[src/rtl/sumador_pkg.sv]
// Shared definitions for the bit-serial adder/subtractor: FSM encoding and
// counter sizing helper.
package sumador_pkg;

    localparam logic [1:0] EST_REPOSO  = 2'd0;
    localparam logic [1:0] EST_SUMANDO = 2'd1;
    localparam logic [1:0] EST_FIN     = 2'd2;

    // Bit counter needs clog2(width) bits, but never fewer than one.
    function automatic int ancho_contador(input int w);
        return (w > 1) ? $clog2(w) : 1;
    endfunction

endpackage

[src/rtl/sumador_completo.sv]
// One-bit full adder used as the single arithmetic cell of the serial adder.
module sumador_completo (
    input  logic a,
    input  logic b,
    input  logic cin,
    output logic s,
    output logic cout
);

    assign s    = a ^ b ^ cin;
    assign cout = (a & b) | (a & cin) | (b & cin);

endmodule

[src/rtl/sumador_serie.sv]
// Bit-serial adder/subtractor: latches operands on start, adds one bit per
// clock LSB first, then reports S/Cout/desb with a one-cycle done pulse.
module sumador_serie
    import sumador_pkg::*;
#(
    parameter int WIDTH = 8
) (
    input  logic             clk,
    input  logic             rst,
    input  logic             start,
    input  logic             resta,
    input  logic [WIDTH-1:0] A,
    input  logic [WIDTH-1:0] B,
    output logic [WIDTH-1:0] S,
    output logic             Cout,
    output logic             desb,
    output logic             busy,
    output logic             done
);

    localparam int             CW      = ancho_contador(WIDTH);
    localparam logic [CW-1:0]  CNT_FIN = CW'(WIDTH - 1);

    logic [1:0]       estado_q, estado_d;
    logic [WIDTH-1:0] regA_q, regA_d;
    logic [WIDTH-1:0] regB_q, regB_d;
    logic [WIDTH-1:0] acc_q, acc_d;
    logic [WIDTH-1:0] S_q, S_d;
    logic [CW-1:0]    cnt_q, cnt_d;
    logic             carry_q, carry_d;
    logic             Cout_q, Cout_d;
    logic             desb_q, desb_d;
    logic             bit_s, bit_c;

    sumador_completo u_celda (
        .a    (regA_q[0]),
        .b    (regB_q[0]),
        .cin  (carry_q),
        .s    (bit_s),
        .cout (bit_c)
    );

    always_comb begin
        estado_d = estado_q;
        regA_d   = regA_q;
        regB_d   = regB_q;
        acc_d    = acc_q;
        S_d      = S_q;
        cnt_d    = cnt_q;
        carry_d  = carry_q;
        Cout_d   = Cout_q;
        desb_d   = desb_q;
        case (estado_q)
            EST_REPOSO: begin
                if (start) begin
                    // Subtraction is A + ~B + 1: invert B and seed the carry.
                    regA_d   = A;
                    regB_d   = resta ? ~B : B;
                    carry_d  = resta;
                    cnt_d    = '0;
                    estado_d = EST_SUMANDO;
                end
            end
            EST_SUMANDO: begin
                carry_d            = bit_c;
                acc_d              = acc_q >> 1;
                acc_d[WIDTH-1]     = bit_s;
                regA_d             = regA_q >> 1;
                regB_d             = regB_q >> 1;
                cnt_d              = cnt_q + CW'(1);
                if (cnt_q == CNT_FIN) begin
                    // carry_q is still the carry into the MSB at this point.
                    cnt_d    = cnt_q;
                    S_d      = acc_d;
                    Cout_d   = bit_c;
                    desb_d   = carry_q ^ bit_c;
                    estado_d = EST_FIN;
                end
            end
            EST_FIN: estado_d = EST_REPOSO;
            default: estado_d = EST_REPOSO;
        endcase
    end

    always_ff @(posedge clk) begin
        if (rst) begin
            estado_q <= EST_REPOSO;
            regA_q   <= '0;
            regB_q   <= '0;
            acc_q    <= '0;
            S_q      <= '0;
            cnt_q    <= '0;
            carry_q  <= 1'b0;
            Cout_q   <= 1'b0;
            desb_q   <= 1'b0;
        end else begin
            estado_q <= estado_d;
            regA_q   <= regA_d;
            regB_q   <= regB_d;
            acc_q    <= acc_d;
            S_q      <= S_d;
            cnt_q    <= cnt_d;
            carry_q  <= carry_d;
            Cout_q   <= Cout_d;
            desb_q   <= desb_d;
        end
    end

    assign S    = S_q;
    assign Cout = Cout_q;
    assign desb = desb_q;
    assign busy = (estado_q == EST_SUMANDO);
    assign done = (estado_q == EST_FIN);

endmodule

[config.mk]
export PLATFORM = asap7
export DESIGN_NAME = sumador_serie
export DESIGN_NICKNAME = d
export VERILOG_FILES = /design/src/rtl/sumador_pkg.sv /design/src/rtl/sumador_completo.sv /design/src/rtl/sumador_serie.sv
export SDC_FILE = /design/constraint.sdc
export NUM_CORES = 1
export LEC_CHECK = 0
export ABC_AREA = 1
export BUFFER_PORTS_ARGS = -buffer_cell BUFx2_ASAP7_75t_R
export CAP_MARGIN = 10
export CORE_ASPECT_RATIO = 0.5
export CORE_MARGIN = 1.2
export CORE_UTILIZATION = 52
export CORNER = TC
export CTS_BUF_LIST = BUFx4_ASAP7_75t_R BUFx8_ASAP7_75t_R BUFx16f_ASAP7_75t_R
export DETAILED_ROUTE_END_ITERATION = 10
export MAX_ROUTING_LAYER = M5
export PLACE_DENSITY = 0.78
export SYNTH_ARGS = -nofsm -noshare
export SYNTH_HDL_FRONTEND = slang
export SYNTH_SLANG_ARGS = --single-unit
[constraint.sdc]
# times in ps, capacitances in fF
create_clock -name clk -period 210 [get_ports clk]
set_input_delay 21 -clock clk [delete_from_list [all_inputs] [get_ports clk]]
set_output_delay 21 -clock clk [all_outputs]
set_load 5 [all_outputs]
# [Word-level counts from Yosys, hierarchy flattened]
# Cells that the tools add are included.
[totals] regBits=40 n_memories=0 output_inout_bits=12 inputBits=20 ram_bits=0 latch_bits=0 wordCells=44 mem_bits_ro=0
[classes] shift=0 addsub=1 mul=0 reduce_logical=6 magnitude_cmp=0 mux=13 eq_ne=6 bitwise_logic=9 div=0
[op_table] operator="$pmux 8 s2" count=2
[op_table] operator="$mux 8" count=3
[op_table] operator="$not 8->8" count=1
[op_table] operator="$mux 3" count=2
[op_table] operator="$pmux 3 s2" count=1
[op_table] operator="$reduce_and 2->1" count=3
[op_table] operator="$mux 2" count=2
[op_table] operator="$ne 2x2->1 const B" count=2
[op_table] operator="$pmux 2 s2" count=1
[op_table] operator="$add 3x1->3 const B" count=1
[op_table] operator="$and 1x1->1" count=3
[op_table] operator="$eq 3x3->1 const B" count=1
[op_table] operator="$reduce_and 3->1" count=1
[op_table] operator="$xor 1x1->1" count=3
[op_table] operator="$eq 2x1->1 const B" count=1
[op_table] operator="$eq 2x2->1 const B" count=1
[op_table] operator="$logic_not 2->1" count=1
[op_table] operator="$ne 2x1->1 const B" count=1
[op_table] operator="$or 1x1->1" count=2
[op_table] operator="$pmux 1 s2" count=1
[op_table] operator="$reduce_bool 2->1" count=1
[op_table] operator="$mux 1" count=1

# [Longest topological paths before layout]
# Gate-level depths: netlist of run 1.
[logic_depth] depth_word=4 ltp_mapped=6 mapped_depth_nobuf=5

# [Modules after synthesis]
# A second synthesis of run 1 with hierarchy kept.
[hier_totals] hier_cells=248 area_unflattened_um2=32.076
[modules_own_cells] module="sumador_serie" area_per_inst_um2=31.726 instances=1 seq_area_each_um2=11.372 cells_each=245
[modules_own_cells] module="sumador_completo" area_per_inst_um2=0.350 instances=1 seq_area_each_um2=0.000 cells_each=3

# [Worst setup path before layout of run 1]
# No wires, ideal clock.
[synth_timing] path_type="register to register" from="register carry_q" to="register desb_q, in the netlist desb" n_path_buf=0 t_required_ps=188.5 path_slack_ps=-0.7 stages_incl_launch_ff=6 setup_ps=21.5 arrival_time_ps=189.2 period_less_slack_ps=210.7 path_cell_list="DFFHQNx1 INVx1 FAx1 XNOR2x2 OR3x1 AOI21x1"
[synth_via] elab_chain_len=4 word_cells_on_any_way=5 cone_classes="bitwise (5)"
[synth_lines] element="start, declared" line_no="sumador_serie.sv:30" text="logic carry_q, carry_d;"
[synth_lines] element="start signal, assigned" line_no="sumador_serie.sv:103" text="carry_q <= carry_d;"
[synth_lines] element="$and 1x1->1" line_no="sumador_completo.sv:11" text="assign cout = (a & b) | (a & cin) | (b & cin);"
[synth_lines] element="$or 1x1->1 (2 in series)" line_no="sumador_completo.sv:11"
[synth_lines] element="$xor 1x1->1 (*)" line_no="sumador_serie.sv:76" text="desb_d = carry_q ^ bit_c;"
[synth_lines] element="end signal, assigned" line_no="sumador_serie.sv:105" text="desb_q <= desb_d;"
[synth_lines] element="end, declared" line_no="sumador_serie.sv:32" text="logic desb_q, desb_d;"
# Every way passes the cells marked *; elsewhere a longest branch is shown, timed or not.
# A chain may end at the register's enable or synchronous reset.

# [Worst setup path in the final report of run 1]
[layout_timing] from="register estado_q[1]" to="output port done"
[layout_via] elab_chain_len=1
[layout_lines] element="start, declared" line_no="sumador_serie.sv:24" text="logic [1:0] estado_q, estado_d;"
[layout_lines] element="start signal, assigned" line_no="sumador_serie.sv:97" text="estado_q <= estado_d;"
[layout_lines] element="$eq 2x2->1" line_no="sumador_serie.sv:113" text="assign done = (estado_q == EST_FIN);"
[layout_lines] element="end, declared" line_no="sumador_serie.sv:18" text="output logic done"
# Every way passes these cells.

==> impl_metrics.ini, run 1 <==
[detailed_routing]
wl_m4_um = 37
m3WireLength_um = 224
drt_iter0_markers = 27
final_antenna_net_count = 0
wl_per_cell_um = 1.55
vias_per_cell = 6.17
route.detailed.drc = 0
wl_um = 466
vias = 1857
wirelength_m2_um = 184
drt_pass1_iterations = 2

[placement]
gp_congestion = 0.554
place_hpwl_um = 332
numPortBuffers = 31

[finish]
num_antenna_cells = 0
drive_gt1_frac = 0.362
synthToLayoutAreaGrowth_pct = 21.1
mostFrequentLayoutCells = DFFHQNx1 (39), AOI21x1 (35), BUFx2 (31)
final_common_cell = DFFHQNx1
nets = 285

[critical_path]
rrSetupSlack_ps = 4
r2r-end = regA_q[1]
cp-start-kind = register
arrival_ps = 186
path_cells = BUFx3 -> NOR2x1 -> BUFx3
critPathCaptureType = output port
critPathKind = register to output port
slowest_stage = DFFHQNx1
crit_path_frequent_cell = BUFx3
critPathMaxStageDelay_ps = 64
cp_max_fo = 3
r2r_cells = 7
critPathRequiredTime_ps = 189
crit_family = flip-flops
rr_startpoint = estado_q[0]
crit_buf_inv = 2

[sta]
drv_slew = 0
tightestPinTransition_ps = 52.0
min_period_ps = 207
fin_hold_ws_ps = 2.40
fin_skew_ps = 3.18
rsz0062_at_grt = true
fmax_ghz = 4.84
setup_viol = 0
slew_headroom = 0.837
finalHoldViolations = 0
min_period_over_period = 0.983

[synthesis]
yosys_warnings = 1
synth.area.top_cells = DFFHQNx1 (40%), AOI21x1 (14%), NAND2x1 (5.5%), XOR2x2 (5.1%), AO21x1 (4.6%)
ys_ff_latch = 39
synth_fp_nets = 233
synth.top_cell.area_share = 0.398
synth_top_area_cell = DFFHQNx1
synth_area_per_cell_um2 = 0.135
synth_compound_gate_area_share = 0.317
synth_comb_area_leader = compound AO/OA/AOI/OAI gates
syn_area_um2 = 28.5
synth-seq-area-share = 0.398
yosys.area_share.simple = 0.122
netlist_instances = 212
synth-xor-area-share = 0.0562
synth-adder-area-share = 0.00715
synth_cell_type_count = 24

[die]
die_w_um = 12.9
io_pins = 32
core_um2 = 50.7
num_rows = 18
dieArea_um2 = 98.4
fp.dieH_um = 7.64
start_util = 0.564

[pwr]
power.density_nw_per_um2 = 13800
power.total_w = 0.000478
power.leakage_nw = 30.6
peakVddDrop_mv = 6.00

[clocking]
cts_made_buffers = 5
clkSinkCount = 39
cts_tree = done
path_clk_slew_ps = 24
htreeDepth = 2
clockRootBuffer = BUFx4
clk_path_buf_depth = 2
clk-insertion-delay-late_ps = 55

[worst_hold_path]
min-delay-start = A[4]
hp-class = primary input to register
holdPathEnd = regA_q[4]
hold_path_depth = 4

[flow_run]
cap_violations = 0

[global_routing]
overflow = 0
grt_pass1_wl_um = 795
grt_max_degree = 23
grt_usage = 0.0799
grt_pass1_vias = 1812

[status]
status = completed
-- state kept, by name (all words and copies together) (netlist names) --
name,flops
acc_q,7
cnt_q,3
desb,1
regA_q,8
Cout,1
carry_q,1
estado_q,2
S,8
regB_q,8
-- worst max path at each step --
stage,endpoint,slack (ps),cells after the start,from
after global routing,busy,-3,4,estado_q[0]
after CTS,busy,0.6,4,estado_q[0]
after floorplan,desb,2,5,carry_q
after detailed placement,regA_q[4],1,5,estado_q[1]
after global placement,regA_q[3],5,5,estado_q[1]
final,done,3,3,estado_q[1]
-- final cells by class --
cell class	instances	area, um2
repair buffers	60	5.61
well taps	36	1.05
flip-flops and latches	39	11.4
clock buffers	6	0.685
multi-input cells	129	14.3
clock inverters	2	0.131
inverters	29	1.41
fillers	256	16.1
-- what timing repair did --
item	4_1_cts	5_1_grt
gates resized for setup	5	7
hold buffers	2	0
setup buffers	4	7
pin swaps	1	4
cloned	0	1
endpoints found under the setup margin	1	32
hold endpoints to repair	4	0
-- through the flow --
step	utilization	setup TNS, ps	cell area (um2)	worst slack [ps]	cells
after floorplan	-	0	28.5	2.01	212
after global placement	0.632	0	32.0	5.03	279
after detailed placement	0.632	0	32.0	1.03	279
after CTS	0.661	0	33.5	0.550	293
after global routing	0.683	-12.2	34.6	-2.90	301
final	0.683	0	34.6	3.47	301
-- logic make-up after synthesis --
logic type               after synthesis
AO/OA/AOI/OAI                         80
buffers and inverters                 44
flip-flops                            39
AND/OR/NAND/NOR                       38
XOR/XNOR                              10
adder cells (fa/ha/maj)                1
-- report_power, final --
part / total, W / leakage, nW / switching [W] / internal (W)
Combinational: 0.000102 / 20.9 / 0.0000518 / 0.0000505
Sequential: 0.000240 / 8.70 / 0.00000692 / 0.000233
Clock: 0.000135 / 0.964 / 0.0000730 / 0.0000622
-- worst reg2reg max path, stage delays in order (launching register included) --
cell	delay, ps
DFFHQNx1	61
INVx2	16
NAND2x2	21
BUFx6f	27
BUFx12f	23
NAND2x1	15
OA21x2	19
AOI21x1	12
-- Yosys cell counts --
cell / count
AND2x2: 1
AND3x1: 1
AND4x2: 1
AO21x1: 15
AOI211x1: 1
AOI21x1: 35
AOI22x1: 8
BUFx12f: 1
BUFx2: 7
BUFx3: 5
BUFx6f: 2
DFFHQNx1: 39
FAx1: 1
INVx1: 25
INVx2: 3
INVx4: 1
NAND2x1: 18
NAND2x2: 2
NOR2x1: 5
OA21x2: 10
OAI21x1: 11
OR3x1: 10
XNOR2x2: 1
XOR2x2: 9
-- layer usage --
| metal | global-route usage | vias to the layer above | part of all wire |
|---|---|---|---|
| M1 | - | 795 | - |
| M2 | 0.140 | 970 | 0.39 |
| M3 | 0.114 | 72 | 0.48 |
| M4 | 0.0262 | 20 | 0.079 |
| M5 | 0.0194 | 0 | 0.043 |
| M6 | - | 0 | 0 |
| M7 | - | - | 0 |
Note: power is estimated with default switching activity, not from simulation.
==> inputs of run 2 (changes only) <==
--- a/config.mk
+++ b/config.mk
@@ -15,7 +15,9 @@
 export CTS_BUF_LIST = BUFx4_ASAP7_75t_R BUFx8_ASAP7_75t_R BUFx16f_ASAP7_75t_R
 export DETAILED_ROUTE_END_ITERATION = 10
 export MAX_ROUTING_LAYER = M5
-export PLACE_DENSITY = 0.78
+export PLACE_DENSITY = 0.77
 export SYNTH_ARGS = -nofsm -noshare
 export SYNTH_HDL_FRONTEND = slang
+export SYNTH_HIERARCHICAL = 1
+export SYNTH_MINIMUM_KEEP_SIZE = 0
 export SYNTH_SLANG_ARGS = --single-unit
==> run 2 against run 1 <==
  * The run now ends with setup timing unresolved
  * Combinational power up 18%
  * Cell count up 13%
  * Highest routed layer unchanged
  * Sequential power barely moved
==> impl_metrics.ini, run 2 <==
[detailed_routing]
drt_pass1_iterations = 3
vias_per_cell = 6.06
wl_per_cell_um = 1.50
wl_um = 509
route.detailed.drc = 0
vias = 2055
final_antenna_net_count = 0
drt_iter0_markers = 37

[status]
status = finished, violations left
violations = setup timing

[synthesis]
synth_cell_type_count = 23
synth_fp_nets = 269
synth.top_cell.area_share = 0.355
synth_ff_type = DFFHQNx1
synthArstFlopShare = 0
ys_ff_latch = 39
syn_area_um2 = 32.1
yosys_warnings = 33
synth-seq-area-share = 0.355
synth_top_area_cell = DFFHQNx1
synth.area.top_cells = DFFHQNx1 (35%), AOI21x1 (13%), OAI21x1 (13%), NAND2x1 (7.6%), INVx1 (5.0%)
synthTopCellsByCount = DFFHQNx1 (39), AOI21x1 (37), INVx1 (37)
yosysMostFrequentCell = DFFHQNx1
netlist_instances = 248
synth_area_per_cell_um2 = 0.129

[sta]
fin_skew_ps = 2.55
slew_headroom = 0.630
rsz0062_at_grt = true
fin_hold_ws_ps = 1.88
tightestPinTransition_ps = 118
min_period_over_period = 1.01
fmax_ghz = 4.70
worst_slack_ps = -2.68
drv_slew = 0
finalHoldViolations = 0
setup_viol = 1
min_period_ps = 213

[die]
die_w_um = 13.5
io_pins = 32
start_util = 0.539
num_rows = 20
fp.dieH_um = 7.95
dieArea_um2 = 107
core_um2 = 59.5

[finish]
drive_gt1_frac = 0.328
stdcell_count = 339
num_antenna_cells = 0
nets = 319
synthToLayoutAreaGrowth_pct = 18.4
final_common_cell = DFFHQNx1
mostFrequentLayoutCells = DFFHQNx1 (39), AOI21x1 (37), INVx1 (36)
final_cell_area_um2 = 38.0

[placement]
dp_slack_ps = -1.79
place_hpwl_um = 361
place_area_um2 = 35.4
gp_congestion = 0.574
numPortBuffers = 31
dp_cells = 317

[clocking]
clk_path_buf_depth = 2
clockRootBuffer = BUFx4
htreeDepth = 2
clkSinkCount = 39
cts_made_buffers = 5
cts_tree = done
clk-insertion-delay-late_ps = 56
path_clk_slew_ps = 24

[pwr]
peakVddDrop_mv = 6.20
power.density_nw_per_um2 = 13200
power.leakage_nw = 32.2

[critical_path]
cp_max_fo = 4
rrSetupSlack_ps = 1
cp-startpoint = estado_q[0]
arrival_ps = 192
critPathKind = register to output port
endpoint = done
critPathCaptureType = output port
r2r_cells = 6
critPathRequiredTime_ps = 189
cp-start-kind = register
r2r-end = cnt_q[2]
rr_startpoint = estado_q[0]

[worst_hold_path]
hp-class = primary input to register

[global_routing]
overflow = 0
grt_pass1_wl_um = 813
grt_max_degree = 25
grt_usage = 0.0778
grt_pass1_vias = 1965

[flow_run]
cap_violations = 0
==> run 2: cell families (layout without fill, tap and decap cells) <==
family / count (synthesis) / count (layout) / share of synthesized area
XOR/XNOR: 10 / 10 / 0.0500
AND/OR/NAND/NOR: 60 / 60 / 0.192
adder cells (fa/ha/maj): 1 / 1 / 0.00636
AO/OA/AOI/OAI: 80 / 80 / 0.284
flip-flops: 39 / 39 / 0.355
buffers and inverters: 58 / 109 / 0.113
==> run 2: worst max-delay path: stages, from the launching register on <==
cell      delay [ps]
DFFHQNx1          56
BUFx6f            26
INVx8              9
BUFx12f           16
NOR2x2             8
BUFx6f            20
==> run 2: per-layer routing <==
metal | wire length [um] | up-vias | GRT usage
M1 | - | 876 | -
M2 | 205 | 1071 | 0.125
M3 | 242 | 84 | 0.121
M4 | 32 | 24 | 0.0185
M5 | 29 | 0 | 0.0276
M6 | 0 | 0 | -
M7 | 0 | - | -
==> run 2: worst min-delay path by stage <==
stage,start,cells after the start,slack (ps),to
finish,A[2],4,2,regA_q[2]
global route,A[1],4,1,regA_q[1]
CTS,A[3],4,2,regA_q[3]
detailed placement,A[7],3,50,regA_q[7]
global placement,A[7],3,49,regA_q[7]
floorplan,A[7],2,30,regA_q[7]
==> run 2: cell type report <==
class,instances,area (um2)
Clock buffer,6,0.685
Clock inverter,2,0.131
Fill cell,311,21.5
Inverter,42,2.04
Multi-Input combinational cell,151,17.1
Sequential cell,39,11.4
Tap cell,40,1.17
Timing Repair Buffer,59,5.45
==> run 2: timing repair <==
item	in CTS	in global routing
setup endpoints to repair	2	31
gates cloned	0	1
pin swaps	1	8
setup buffers	5	6
endpoints found under the hold margin	1	1
resized for setup	8	5
hold buffers	1	1
==> run 2: stage by stage <==
stage          total power [W]   util  setup TNS, ps
2_1_floorplan         0.000345      -              0
3_3_place_gp          0.000359  0.594              0
5_1_grt               0.000516  0.638          -27.6
6_report              0.000500  0.638          -2.68
3_5_place_dp          0.000361  0.594          -1.79
4_1_cts               0.000496  0.623          -3.37
==> run 2: power by group <==
group	switching [W]	total (W)	internal, W
Combinational	0.0000668	0.000120	0.0000528
Sequential	0.00000868	0.000243	0.000235
Clock	0.0000751	0.000137	0.0000622
Total	0.000151	0.000500	0.000350
